### src/rtl/tt_wrap_pkg.sv
// Shared types and defaults for the multi-core Tiny Tapeout pad wrapper.
package tt_wrap_pkg;

    localparam int DEF_NUM_CORES     = 2;
    localparam int DEF_SEL_W         = 2;
    localparam int DEF_SYNC_STAGES   = 2;
    localparam int DEF_SETTLE_CYCLES = 8;

    typedef enum logic [2:0] {
        ST_RESET,
        ST_SETTLE,
        ST_RUN,
        ST_HALT,
        ST_SELFTEST
    } state_t;

    // Low bit of core k's byte lane in the packed core buses.
    function automatic int slice_lo(input int k);
        return 8 * k;
    endfunction

endpackage

### src/rtl/tt_core_select_wrapper_sync.sv
// Width/depth parametrised flop synchroniser with asynchronous clear to zero.
module tt_sync_chain #(
    parameter int WIDTH = 1,
    parameter int DEPTH = 2
) (
    input  logic             clk,
    input  logic             rst_n,
    input  logic [WIDTH-1:0] i_d,
    output logic [WIDTH-1:0] o_q
);

    logic [DEPTH-1:0][WIDTH-1:0] r_q;

    always_ff @(posedge clk or negedge rst_n) begin
        if (!rst_n) begin
            r_q <= '0;
        end else begin
            r_q <= {r_q[DEPTH-2:0], i_d};
        end
    end

    assign o_q = r_q[DEPTH-1];

endmodule

### src/rtl/tt_core_select_wrapper.sv
// Multi-core pad wrapper: syncs reset/inputs, latches a core select after reset and muxes
// the selected core onto registered pads. TT_WRAP_SELFTEST_EN adds a counter self-test mode.
module tt_core_select_wrapper
    import tt_wrap_pkg::*;
#(
    parameter int NUM_CORES     = DEF_NUM_CORES,
    parameter int SEL_W         = DEF_SEL_W,
    parameter int SYNC_STAGES   = DEF_SYNC_STAGES,
    parameter int SETTLE_CYCLES = DEF_SETTLE_CYCLES
) (
    input  logic                   clk,
    input  logic                   rst_n,
    input  logic                   ena,
    input  logic [7:0]             ui_in,
    output logic [7:0]             uo_out,
    input  logic [7:0]             uio_in,
    output logic [7:0]             uio_out,
    output logic [7:0]             uio_oe,
    output logic [NUM_CORES-1:0]   core_rst,
    output logic [7:0]             core_ui_in,
    output logic [7:0]             core_uio_in,
    input  logic [8*NUM_CORES-1:0] core_uo_out,
    input  logic [8*NUM_CORES-1:0] core_uio_out,
    input  logic [8*NUM_CORES-1:0] core_uio_oe,
    output logic                   sel_valid,
    output logic [SEL_W-1:0]       sel_idx
);

    localparam int               CNT_W    = $clog2(SETTLE_CYCLES + 1);
    localparam logic [CNT_W-1:0] CNT_LAST = CNT_W'(SETTLE_CYCLES - 1);

    logic                 w_rst_sync_n;
    logic [7:0]           w_ui_sync;
    logic [7:0]           w_uio_sync;
    logic [SEL_W-1:0]     w_sel_next;
    logic                 w_sel_ok;
    logic [7:0]           w_uo;
    logic [7:0]           w_uio;
    logic [7:0]           w_oe;
    logic                 w_unused;

    state_t               r_state;
    logic [CNT_W-1:0]     r_cnt;
    logic [SEL_W-1:0]     r_sel_idx;
    logic [NUM_CORES-1:0] r_core_rst;
    logic [7:0]           r_uo;
    logic [7:0]           r_uio;
    logic [7:0]           r_oe;
`ifdef TT_WRAP_SELFTEST_EN
    logic [7:0]           r_st_cnt;
`endif

    assign w_unused = &{1'b0, ena};

    tt_sync_chain #(.WIDTH(1), .DEPTH(SYNC_STAGES)) u_rst_sync (
        .clk   (clk),
        .rst_n (rst_n),
        .i_d   (1'b1),
        .o_q   (w_rst_sync_n)
    );

    tt_sync_chain #(.WIDTH(8), .DEPTH(SYNC_STAGES)) u_ui_sync (
        .clk   (clk),
        .rst_n (w_rst_sync_n),
        .i_d   (ui_in),
        .o_q   (w_ui_sync)
    );

    tt_sync_chain #(.WIDTH(8), .DEPTH(SYNC_STAGES)) u_uio_sync (
        .clk   (clk),
        .rst_n (w_rst_sync_n),
        .i_d   (uio_in),
        .o_q   (w_uio_sync)
    );

    assign w_sel_next = w_ui_sync[SEL_W-1:0];
    assign w_sel_ok   = (int'(w_sel_next) < NUM_CORES);

    // Explicit per-core compare keeps an out-of-range select from indexing past the bus.
    always_comb begin
        w_uo  = '0;
        w_uio = '0;
        w_oe  = '0;
        for (int k = 0; k < NUM_CORES; k++) begin
            if (r_sel_idx == SEL_W'(k)) begin
                w_uo  = core_uo_out[slice_lo(k) +: 8];
                w_uio = core_uio_out[slice_lo(k) +: 8];
                w_oe  = core_uio_oe[slice_lo(k) +: 8];
            end
        end
    end

    always_ff @(posedge clk or negedge w_rst_sync_n) begin
        if (!w_rst_sync_n) begin
            r_state    <= ST_RESET;
            r_cnt      <= '0;
            r_sel_idx  <= '0;
            r_core_rst <= '1;
            r_uo       <= '0;
            r_uio      <= '0;
            r_oe       <= '0;
`ifdef TT_WRAP_SELFTEST_EN
            r_st_cnt   <= '0;
`endif
        end else begin
            case (r_state)
                ST_RESET: begin
                    r_state <= ST_SETTLE;
                    r_cnt   <= '0;
                end
                ST_SETTLE: begin
                    r_cnt <= r_cnt + 1'b1;
                    if (r_cnt == CNT_LAST) begin
                        r_sel_idx <= w_sel_next;
                        if (w_sel_ok) begin
                            r_state <= ST_RUN;
`ifdef TT_WRAP_SELFTEST_EN
                        end else if (w_sel_next == '1) begin
                            r_state <= ST_SELFTEST;
`endif
                        end else begin
                            r_state <= ST_HALT;
                        end
                    end
                end
                default: ;
            endcase

            // Pads and core resets follow the state held before this edge.
            case (r_state)
                ST_RUN: begin
                    r_core_rst <= ~(NUM_CORES'(1) << r_sel_idx);
                    r_uo       <= w_uo;
                    r_uio      <= w_uio;
                    r_oe       <= w_oe;
                end
`ifdef TT_WRAP_SELFTEST_EN
                ST_SELFTEST: begin
                    r_core_rst <= '1;
                    r_uo       <= r_st_cnt;
                    r_uio      <= w_ui_sync;
                    r_oe       <= 8'hFF;
                    r_st_cnt   <= r_st_cnt + 8'd1;
                end
`endif
                default: begin
                    r_core_rst <= '1;
                    r_uo       <= '0;
                    r_uio      <= '0;
                    r_oe       <= '0;
                end
            endcase
        end
    end

    assign uo_out      = r_uo;
    assign uio_out     = r_uio;
    assign uio_oe      = r_oe;
    assign core_rst    = r_core_rst;
    assign core_ui_in  = w_ui_sync;
    assign core_uio_in = w_uio_sync;
    assign sel_valid   = (r_state == ST_RUN);
    assign sel_idx     = r_sel_idx;

endmodule

### config.mk
export PLATFORM = asap7
export DESIGN_NAME = tt_core_select_wrapper
export DESIGN_NICKNAME = d
export VERILOG_FILES = /design/src/rtl/tt_wrap_pkg.sv /design/src/rtl/tt_core_select_wrapper_sync.sv /design/src/rtl/tt_core_select_wrapper.sv
export SDC_FILE = /design/constraint.sdc
export NUM_CORES = 1
export LEC_CHECK = 0
export ABC_CLOCK_PERIOD_IN_PS = 390
export BUFFER_PORTS_ARGS = -buffer_cell BUFx2_ASAP7_75t_R
export CORE_ASPECT_RATIO = 1.2
export CORE_MARGIN = 0.5
export CORE_UTILIZATION = 50
export CORNER = WC
export CTS_BUF_LIST = BUFx4_ASAP7_75t_R BUFx8_ASAP7_75t_R BUFx16f_ASAP7_75t_R
export CTS_CLUSTER_SIZE = 25
export DETAILED_ROUTE_END_ITERATION = 10
export PLACE_DENSITY = 0.81
export RECOVER_POWER = 100
export SYNTH_ARGS = -nofsm -noshare
export SYNTH_HDL_FRONTEND = slang
export SYNTH_HIERARCHICAL = 1
export SYNTH_MINIMUM_KEEP_SIZE = 0
export SYNTH_SLANG_ARGS = --single-unit
### constraint.sdc
# times in ps, capacitances in fF
create_clock -name clk -period 390 [get_ports clk]
set_input_delay 97.5 -clock clk [delete_from_list [all_inputs] [get_ports clk]]
set_output_delay 97.5 -clock clk [all_outputs]
set_load 1 [all_outputs]
==> results of run 1 <==
-- cell type report --
| class | instances | area, um2 |
|---|---|---|
| tie cells | 69 | 3.02 |
| flip-flops and latches | 68 | 25.8 |
| repair buffers | 123 | 8.97 |
| multi-input cells | 47 | 5.61 |
| clock buffers | 13 | 1.47 |
| clock inverters | 2 | 0.117 |
| fillers | 395 | 20.8 |
| well taps | 68 | 1.98 |
| inverters | 71 | 4.13 |
-- worst max path at each step --
stage                     from   endpoint  slack (ps)  cells after the start
floorplan           r_state[1]  uio_oe[1]          40                      5
global placement    r_state[1]  uo_out[7]          22                      4
detailed placement  r_state[1]  uo_out[2]          18                      4
CTS                 r_state[1]   r_cnt[3]           7                      5
global route        r_state[1]  sel_valid           2                      3
finish              r_state[1]   r_cnt[3]          10                      5
-- stage by stage --
stage / hold WS (ps) / instance area, um2 / total power [uW] / worst slack [ps]
floorplan: 69.3 / 40.2 / 151 / 39.7
global placement: 74.6 / 49.2 / 165 / 21.8
detailed placement: 74.6 / 49.2 / 166 / 17.6
CTS: 4.39 / 50.9 / 268 / 6.58
global route: 0.244 / 51.1 / 275 / 2.27
finish: 6.38 / 51.1 / 267 / 10.4
-- layout by cell type, fill, tap and decap left out --
master         n
AO21x1         4
AND3x2         1
NOR2x1         1
BUFx2        123
OA21x2         3
AND4x1         1
AO22x1        10
BUFx8          2
OR5x2          1
BUFx4         11
NAND2x1        4
TIEHIx1       69
INVx1         35
AND3x1         2
AND2x2         1
DFFASRHQNx1   68
OAI21x1        1
OR4x1          1
OA211x2        1
OR2x2          1
AO22x2        15
INVx2          4
INVx3         34
-- cell families after synthesis --
group / after synthesis
other: 4
buffers and inverters: 92
and+or+nand+nor: 13
AOI/OAI and AO/OA: 34
DFF: 68
-- metal layers --
| layer | share of wire (%) | global-route usage, % |
|---|---|---|
| M7 | 0 | 0 |
| M5 | 5.5 | 3.87 |
| M4 | 17 | 6.01 |
| M6 | 0 | 0 |
| M2 | 29 | 15.9 |
| M3 | 49 | 17.5 |
-- synth_stat cells --
library cell  count
AND2x4            1
AND3x1            2
AND3x2            1
AND4x1            1
AO21x1            4
AO22x1            6
AO22x2           19
BUFx2            16
BUFx3             5
DFFASRHQNx1      68
INVx1            35
INVx2             2
INVx3            34
NAND2x1           4
NOR2x1            1
OA211x2           1
OA21x2            3
OAI21x1           1
OR2x2             1
OR4x1             1
OR5x1             1
TIEHIx1           4
-- registers in the layout, summed over array words and instances (netlist names), 4 cells and up --
| signal | count |
|---|---|
| r_cnt | 4 |
| u_ui_sync/o_q | 8 |
| u_ui_sync/r_q | 8 |
| u_uio_sync/o_q | 8 |
| u_uio_sync/r_q | 8 |
| uio_oe | 8 |
| uio_out | 8 |
| uo_out | 8 |
-- worst max-delay path: cells and delay by family (launching register included) --
family                 cells  cell delay (ps)
AOI/OAI and AO/OA          1               70
buffers and inverters      2               56
DFF                        1               97
and+or+nand+nor            2              125
-- repair_timing --
action	4_1_cts	5_1_grt
hold endpoints to repair	2	3
hold buffers	1	3
setup buffers	1	1
endpoints found under the setup margin	1	2
pin swaps	0	0
resized for setup	0	1
-- power by group through the flow --
stage,registers [uW],clock network (uW),logic [uW]
final,130,104,33.1
after global routing,130,110,35.4
after CTS,130,105,33.3
after detailed placement,133,0,33.1
after global placement,133,0,32.5
after floorplan,132,0,18.8
==> run_results.csv, run 1 <==
group,metric,value,unit
min_path,whs_path_depth,1,
worst_setup_path,crit_type,"flip-flop to flip-flop",
synth,syn_avg_cell_area,0.177,um2
die,start_util,52.0,%
routing,vias_per_cell,5.06,
routing,drt_wl_total,605,um
worst_setup_path,critPathCaptureType,"flip-flop",
timing,fin_setup_tns,0,ps
global_routing,grt_max_degree,37,
power_and_ir_drop,powerDensity,5220,nW/um2
die,pin_count,112,
die,core-area,71.9,um2
clocking,h-tree-depth,3,
worst_setup_path,crit_arrival,437,ps
synth,synth_compound_area_share,11.9,%
synth,yosysSeqAreaShare,68.9,%
worst_setup_path,crit_required,448,ps
routing,vias,2332,
power_and_ir_drop,combPwrFrac,12.4,%
global_routing,grt_pass1_vias,2403,
finish,areaGrowthSynthToFinish,36.6,%
worst_setup_path,crit_slowest_cell,"OR5x2",
worst_setup_path,r2r-start,"r_state[1]",
timing,fin_skew,5.83,ps
routing,first_pass_iters,4,
timing,tightest_slew,164,ps
worst_setup_path,path_max_fanout,7,
run_status,outcome,"finished, final reports clean",
routing,drt_iter0_drc,27,
timing,fin_crit_sh,97.3,%
power_and_ir_drop,p_leak,0.456,uW
synth,synth_simple_gate_area_share,3.39,%
worst_setup_path,crit_chain,"BUFx2 -> NAND2x1 -> OR5x2 -> OA211x2 -> INVx2",
min_path,hold_path_end,"u_ui_sync/r_q[0]",
routing,wl_m2,174,um
die,die-area,93.1,um2
placement,place_congestion,0.555,
clocking,cts_made_buffers,9,
power_and_ir_drop,switchingPower,70.1,uW
synth,synth-adder-area-share,0,%
worst_setup_path,slowest_delay,109,ps
synth,synthTopCellsByArea,"DFFASRHQNx1 (69%), AO22x2 (7.4%), INVx3 (6.6%)",
clocking,clk_path_buf_depth,2,
clocking,clock_sinks,68,
synth,ys_types,22,
finish,drive_gt1_share,50.1,%
routing,ant_nets,0,
die,std_cell_rows,34,
synth,synth_top_area_cell,"DFFASRHQNx1",
timing,period_minus_slack,380,ps
global_routing,grt_pass1_wl,1.00,mm
die,fp.dieH,10.5,um
global_routing,grt.total_usage,8.72,%
global_routing,grt_overflow,0,
worst_setup_path,worst_r2r_path_depth,5,
clocking,cts_tree,"done",
worst_setup_path,rr_endpoint,"r_cnt[3]",
finish,finish.net_count,456,
placement,dp_hpwl,486,um
min_path,min-delay-start,"ui_in[0]",
synth,ys_ff_latch,68,
worst_setup_path,start_kind,"flip-flop",
timing,finalHoldViolCount,0,
clocking,cts-root-buf,"BUFx4",
finish,post-route-util,71.1,%
synth,yosysWarnings,35,
die,fp.dieW,8.89,um
power_and_ir_drop,pwr-share-clk,38.9,%
clocking,clk_pin_slew,31,ps
synth,synth_comb_area_leader,"buffers and inverters",
placement,port_buffers,110,
synth,yosysTopAreaCellShare,68.9,%
worst_setup_path,timing.reg2reg.setup_slack,10,ps
synth,synth_cells,211,
timing,fmax,2.63,GHz
power_and_ir_drop,pwr-share-seq,48.7,%
routing,wl_m4,100,um
synth,syn_area,37.4,um2
power_and_ir_drop,switching_share,26.3,%
clocking,clk_latency,89,ps
finish,diodes,0,
power_and_ir_drop,peakVddDrop,1.31,mV
placement,dp.cells,440,
routing,routedWlPerCell,1.31,um
timing,slew_headroom,48.8,%
flow_run,maxCapViolations,0,
min_path,hp-class,"input port to flip-flop",
timing,rsz0062_at_grt,"false",
finish,post_layout_nonfiller_instances,461,
timing,drv_slew,0,
power_and_ir_drop,intPower,196,uW
routing,wl_m3,297,um
timing,setup_viol,0,
routing,drc,0,
synth,synth-xor-area-share,0,%
Note: power is estimated with default switching activity, not from simulation.
==> run 2: changes to the inputs <==
- ABC_AREA: default -> 1
- CORE_UTILIZATION: 50 -> 51
==> run 2 against run 1 <==
Net effect:
- setup slack gained 4.0 ps
- largest power group unchanged
- total power increased by 1.7%
- register-to-register slack improved by 13 ps
- synthesized cell count up 23%
- largest cell class unchanged
- first-iteration DRC count is 26% lower
- wire length grew 5.5%
- highest routed layer unchanged
- the run now ends with slew limit unresolved
- synthesized area grew 8.3%
- clock-buffer cell count is 3 lower
==> run_results.csv, run 2 <==
group,metric,value,unit
run_status,outcome,"finished, violations left",
run_status,violations,"slew limit",
die,pin_count,112,
synth,synth_top_area_cell,"DFFASRHQNx1",
timing,finalHoldViolCount,0,
synth,synthTopCellsByArea,"DFFASRHQNx1 (64%), INVx1 (8.9%), OAI22x1 (8.6%)",
worst_setup_path,critPathCaptureType,"primary output",
synth,ys_types,20,
synth,ys_async_sr_fraction,100,%
worst_setup_path,worst_path_dominant_cell_family,"flip-flops",
die,fp.dieH,10.8,um
routing,first_pass_iters,2,
timing,fmax,2.66,GHz
global_routing,grt_pass1_wl,1.05,mm
placement,port_buffers,110,
timing,drv_slew,30,
die,core-area,78.2,um2
worst_setup_path,critPathBufInv,2,
clocking,clk_path_buf_depth,2,
die,fp.dieW,9.13,um
timing,setup_viol,0,
clocking,clock_sinks,68,
finish,design_area,54.6,um2
placement,dp_hpwl,505,um
routing,vias_per_cell,4.74,
placement,place_congestion,0.535,
die,std_cell_rows,36,
synth,ys_top_cells_by_count,"INVx1 (82), DFFASRHQNx1 (68), INVx3 (34), OAI22x1 (24), BUFx2 (16)",
finish,post-route-util,69.8,%
flow_run,maxCapViolations,0,
power_and_ir_drop,p_leak,0.492,uW
finish,final_cell_mix,"BUFx2 (130), INVx1 (84), TIEHIx1 (69)",
clocking,clk_latency,89,ps
finish,drive_gt1_share,41.9,%
clocking,cts_made_buffers,9,
synth,synth_cells,260,
finish,final_common_cell,"BUFx2",
timing,slew_headroom,-17.1,%
power_and_ir_drop,peakVddDrop,1.40,mV
global_routing,grt_overflow,0,
global_routing,grt_max_degree,30,
power_and_ir_drop,powerDensity,4970,nW/um2
worst_setup_path,crit_chain,"INVx4 -> NOR2x2 -> BUFx2",
synth,yosysSeqAreaShare,63.7,%
synth,synth.most_common_cell,"INVx1",
global_routing,grt_pass1_vias,2500,
worst_setup_path,crit_slowest_cell,"DFFASRHQNx1",
min_path,hp-class,"input port to flip-flop",
routing,vias,2489,
finish,finish.net_count,515,
finish,diodes,0,
worst_setup_path,crit_arrival,278,ps
synth,syn_area,40.5,um2
placement,placedInstanceArea,52.0,um2
routing,drt_iter0_drc,20,
clocking,h-tree-depth,3,
routing,drc,0,
worst_setup_path,start_kind,"flip-flop",
clocking,post_cts_resized,0,
synth,yosys_most_used_dff,"DFFASRHQNx1",
worst_setup_path,path_max_fanout,3,
timing,fin_setup_tns,0,ps
clocking,clk_pin_slew,33,ps
timing,fin_crit_sh,96.3,%
routing,ant_nets,0,
timing,rsz0062_at_grt,"false",
routing,routedWlPerCell,1.22,um
die,start_util,51.8,%
die,die-area,98.3,um2
synth,yosysWarnings,35,
global_routing,grt.total_usage,8.53,%
timing,tightest_slew,375,ps
timing,fin_skew,6.01,ps
worst_setup_path,crit_required,293,ps
finish,areaGrowthSynthToFinish,34.7,%
synth,ys_ff_latch,68,
worst_setup_path,crit_type,"flip-flop to primary output",
clocking,cts_tree,"done",
synth,yosysTopAreaCellShare,63.7,%
synth,syn_avg_cell_area,0.156,um2
timing,period_minus_slack,376,ps
worst_setup_path,slowest_delay,114,ps
routing,drt_wl_total,638,um
clocking,cts-root-buf,"BUFx4",
## run 2: changes by cell type after synthesis, sizes merged, moves of 2 or more
| cell | previous run | this run |
|---|---|---|
| AND3 | 3 | 0 |
| NAND2 | 4 | 6 |
| OAI21 | 1 | 5 |
| AO21 | 4 | 1 |
| INV | 71 | 118 |
| AO22 | 25 | 0 |
| AOI21 | 0 | 3 |
| OAI22 | 0 | 24 |
| NOR2 | 1 | 5 |
## run 2: through the flow
step                      setup slack [ps]  hold slack [ps]  instances  total power (uW)
after floorplan                       95.9             69.3        325               156
after CTS                             4.99             2.01        512               271
after global routing                  4.37            0.881        525               280
after detailed placement              66.3             74.7        494               171
after global placement                74.5             74.3        494               170
final                                 14.4             7.08        525               271
## run 2: power by group
group	switching [uW]	total (uW)	internal (uW)
logic	21.2	40.0	18.5
clock network	57.3	102	44.5
registers	4.10	129	125
total	82.6	271	188
## run 2: final cells by class
cell class	instances	area, um2
timing repair buffer	133	9.74
inverter	118	6.17
clock buffer	10	1.09
tap	72	2.10
tie	69	3.02
clock inverter	6	0.467
sequential	68	25.8
multi-input combinational	49	6.20
fill	427	23.6
## run 2: cells by family (layout without fill, tap and decap cells)
kind of cell / Yosys count / in the layout / synth area share, %
AOI/OAI and AO/OA: 35 / 35 / 11.7
buffers and inverters: 139 / 267 / 20.6
DFF: 68 / 68 / 63.7
other: 4 / 69 / 0.432
and+or+nand+nor: 14 / 14 / 3.64
## run 2: timing repair
action	4_1_cts	5_1_grt
setup endpoints to repair	1	1
hold endpoints to repair	2	11
hold buffers	1	11
setup buffers	1	2
## run 2: worst register-to-register path: cells and delay by family (launching register included)
| family | cells | stage delay, ps |
|---|---|---|
| buf+inv | 3 | 157 |
| simple gates | 2 | 38 |
| compound gates | 1 | 46 |
| flops | 1 | 114 |
## run 2: metal layers
| layer | wire (um) | up-vias | GRT usage (%) |
|---|---|---|---|
| M5 | 38 | 0 | 4.20 |
| M1 | - | 1007 | - |
| M6 | 0 | 0 | 0 |
| M3 | 338 | 168 | 18.0 |
| M2 | 187 | 1260 | 15.7 |
| M7 | 0 | - | 0 |
| M4 | 73 | 54 | 4.29 |
## run 2: worst paths after layout
kind	startpoint	end	slack (ps)	cells after the start
min	uio_in[6]	u_uio_sync/r_q[6]	7	1
min reg2reg	u_uio_sync/r_q[2]	u_uio_sync/o_q[2]	69	1
max in group asynchronous	u_rst_sync/o_q	uio_out[6]	38	2
min in group asynchronous	rst_n	u_rst_sync/r_q[0]	13	2
max reg2reg	r_state[0]	uio_out[6]	23	6
max	r_state[0]	sel_valid	14	3
==> run 3: changes to the inputs <==
- CORE_ASPECT_RATIO: 1.2 -> 1.5
==> run 3 against run 2 <==
Net effect:
- the run now ends clean
- final area rose by 0.51%
- die area rose by 0.31%
- largest cell class unchanged
- setup slack got worse by 0.70 ps
- via count rose by 1.4%
- hold slack improved by 3.0 ps
- critical path depth did not move
- clock power barely moved
- critical path type unchanged
- total power fell by 0.95%
- clock skew rose by 0.84 ps
- first-iteration DRC count fell by 5.0%
- sequential share of layout area fell by 0.24 points
- fmax fell by 0.19%
==> run_results.csv, run 3 (synthesized netlist as in run 2, its figures left out) <==
group,metric,value,unit
routing,drt_iter0_drc,19,
die,die-area,98.6,um2
routing,drt_wl_total,635,um
clocking,cts-root-buf,"BUFx4",
clocking,cts_made_buffers,9,
timing,fin_crit_sh,96.5,%
timing,fin_skew,6.85,ps
power_and_ir_drop,powerDensity,4900,nW/um2
timing,fin_setup_tns,0,ps
timing,fmax,2.66,GHz
die,core-area,77.6,um2
clocking,clk_latency,91,ps
finish,post-route-util,70.7,%
clocking,clk_path_buf_depth,2,
power_and_ir_drop,peakVddDrop,2.17,mV
flow_run,maxCapViolations,0,
die,pin_count,112,
die,fp.dieH,11.9,um
routing,first_pass_iters,3,
worst_setup_path,critPathCaptureType,"primary output",
clocking,clk_pin_slew,35,ps
placement,dp_hpwl,485,um
timing,drv_slew,0,
clocking,clock_sinks,68,
placement,place_congestion,0.552,
worst_setup_path,start_kind,"flip-flop",
finish,areaGrowthSynthToFinish,35.4,%
finish,drive_gt1_share,42.5,%
die,fp.dieW,8.28,um
die,start_util,52.2,%
clocking,cts_tree,"done",
timing,tightest_slew,152,ps
global_routing,grt_max_degree,34,
timing,period_minus_slack,376,ps
finish,final_common_cell,"BUFx2",
routing,drc,0,
global_routing,grt_pass1_wl,1.01,mm
worst_setup_path,path_max_fanout,2,
power_and_ir_drop,p_leak,0.492,uW
min_path,hp-class,"input port to async pin",
routing,routedWlPerCell,1.19,um
finish,final_cell_mix,"BUFx2 (132), INVx1 (82), TIEHIx1 (69)",
routing,ant_nets,0,
timing,finalHoldViolCount,0,
worst_setup_path,worst_r2r_path_depth,6,
worst_setup_path,crit_required,293,ps
worst_setup_path,timing.reg2reg.setup_slack,31,ps
worst_setup_path,rr_endpoint,"uo_out[1]",
global_routing,grt.total_usage,8.53,%
worst_setup_path,crit_type,"flip-flop to primary output",
run_status,outcome,"finished, final reports clean",
worst_setup_path,crit_arrival,279,ps
placement,port_buffers,110,
routing,vias,2525,
die,std_cell_rows,40,
timing,slew_headroom,52.5,%
global_routing,grt_pass1_vias,2560,
finish,diodes,0,
finish,finish.net_count,516,
clocking,h-tree-depth,3,
global_routing,grt_overflow,0,
routing,vias_per_cell,4.73,
worst_setup_path,r2r-start,"r_state[0]",
timing,setup_viol,0,
clocking,post_cts_resized,0,
## run 3: changes by cell type in the layout (fill, tap and decap cells not counted), sizes merged
cell / delta
BUF: +1
## run 3: critical path: stages (launching register included)
cell and delay (ps):
DFFASRHQNx1 115, INVx4 22, NOR2x2 17, BUFx2 35
## run 3: routing by layer
metal  routed length, um  vias up  part of all wire, %  GRT usage, %
M7                     0        -                    0             0
M4                    84       57                   13          5.00
M1                     -     1009                    -             -
M2                   173     1283                   27          14.4
M3                   332      176                   52          17.6
M6                     0        0                    0             0
M5                    45        0                  7.1          5.30
## run 3: layout make-up
cell class,instances,area [um2]
multi-input combinational,49,6.20
sequential,68,25.8
clock buffer,10,1.02
timing repair buffer,134,9.80
tie,69,3.02
clock inverter,6,0.481
fill,390,22.7
inverter,118,6.21
tap,80,2.33
## run 3: worst max path at each step
stage / startpoint / endpoint / slack (ps) / cells past startpoint
after floorplan: r_state[1] / uio_oe[0] / 96 / 5
after global placement: r_state[0] / uio_out[5] / 80 / 5
after detailed placement: r_state[0] / uo_out[1] / 76 / 5
after CTS: r_state[0] / sel_valid / 2 / 3
after global routing: r_state[0] / sel_valid / -0.1 / 3
final: r_state[0] / sel_valid / 14 / 3
## run 3: report_power, final
group / total [uW] / switching (uW) / internal (uW)
Clock: 99.0 / 57.4 / 41.6
Combinational: 40.1 / 21.2 / 18.6
Sequential: 130 / 4.20 / 125
Total: 269 / 82.8 / 185
## run 3: metrics by stage
step | hold WS (ps) | area [um2] | total power, uW | worst slack (ps) | std cells
3_5_place_dp | 74.5 | 52.1 | 171 | 76.4 | 499
5_1_grt | 4.66 | 54.8 | 279 | -0.148 | 534
6_report | 10.1 | 54.8 | 269 | 13.7 | 534
2_1_floorplan | 69.3 | 43.3 | 156 | 95.9 | 325
4_1_cts | 0.300 | 53.8 | 268 | 2.08 | 517
3_3_place_gp | 74.3 | 52.1 | 170 | 80.3 | 499
## run 3: what timing repair did
item / in CTS / in global routing
endpoints found under the setup margin: 1 / 1
setup buffers: 1 / 1
endpoints found under the hold margin: 2 / 16
hold buffers: 1 / 16
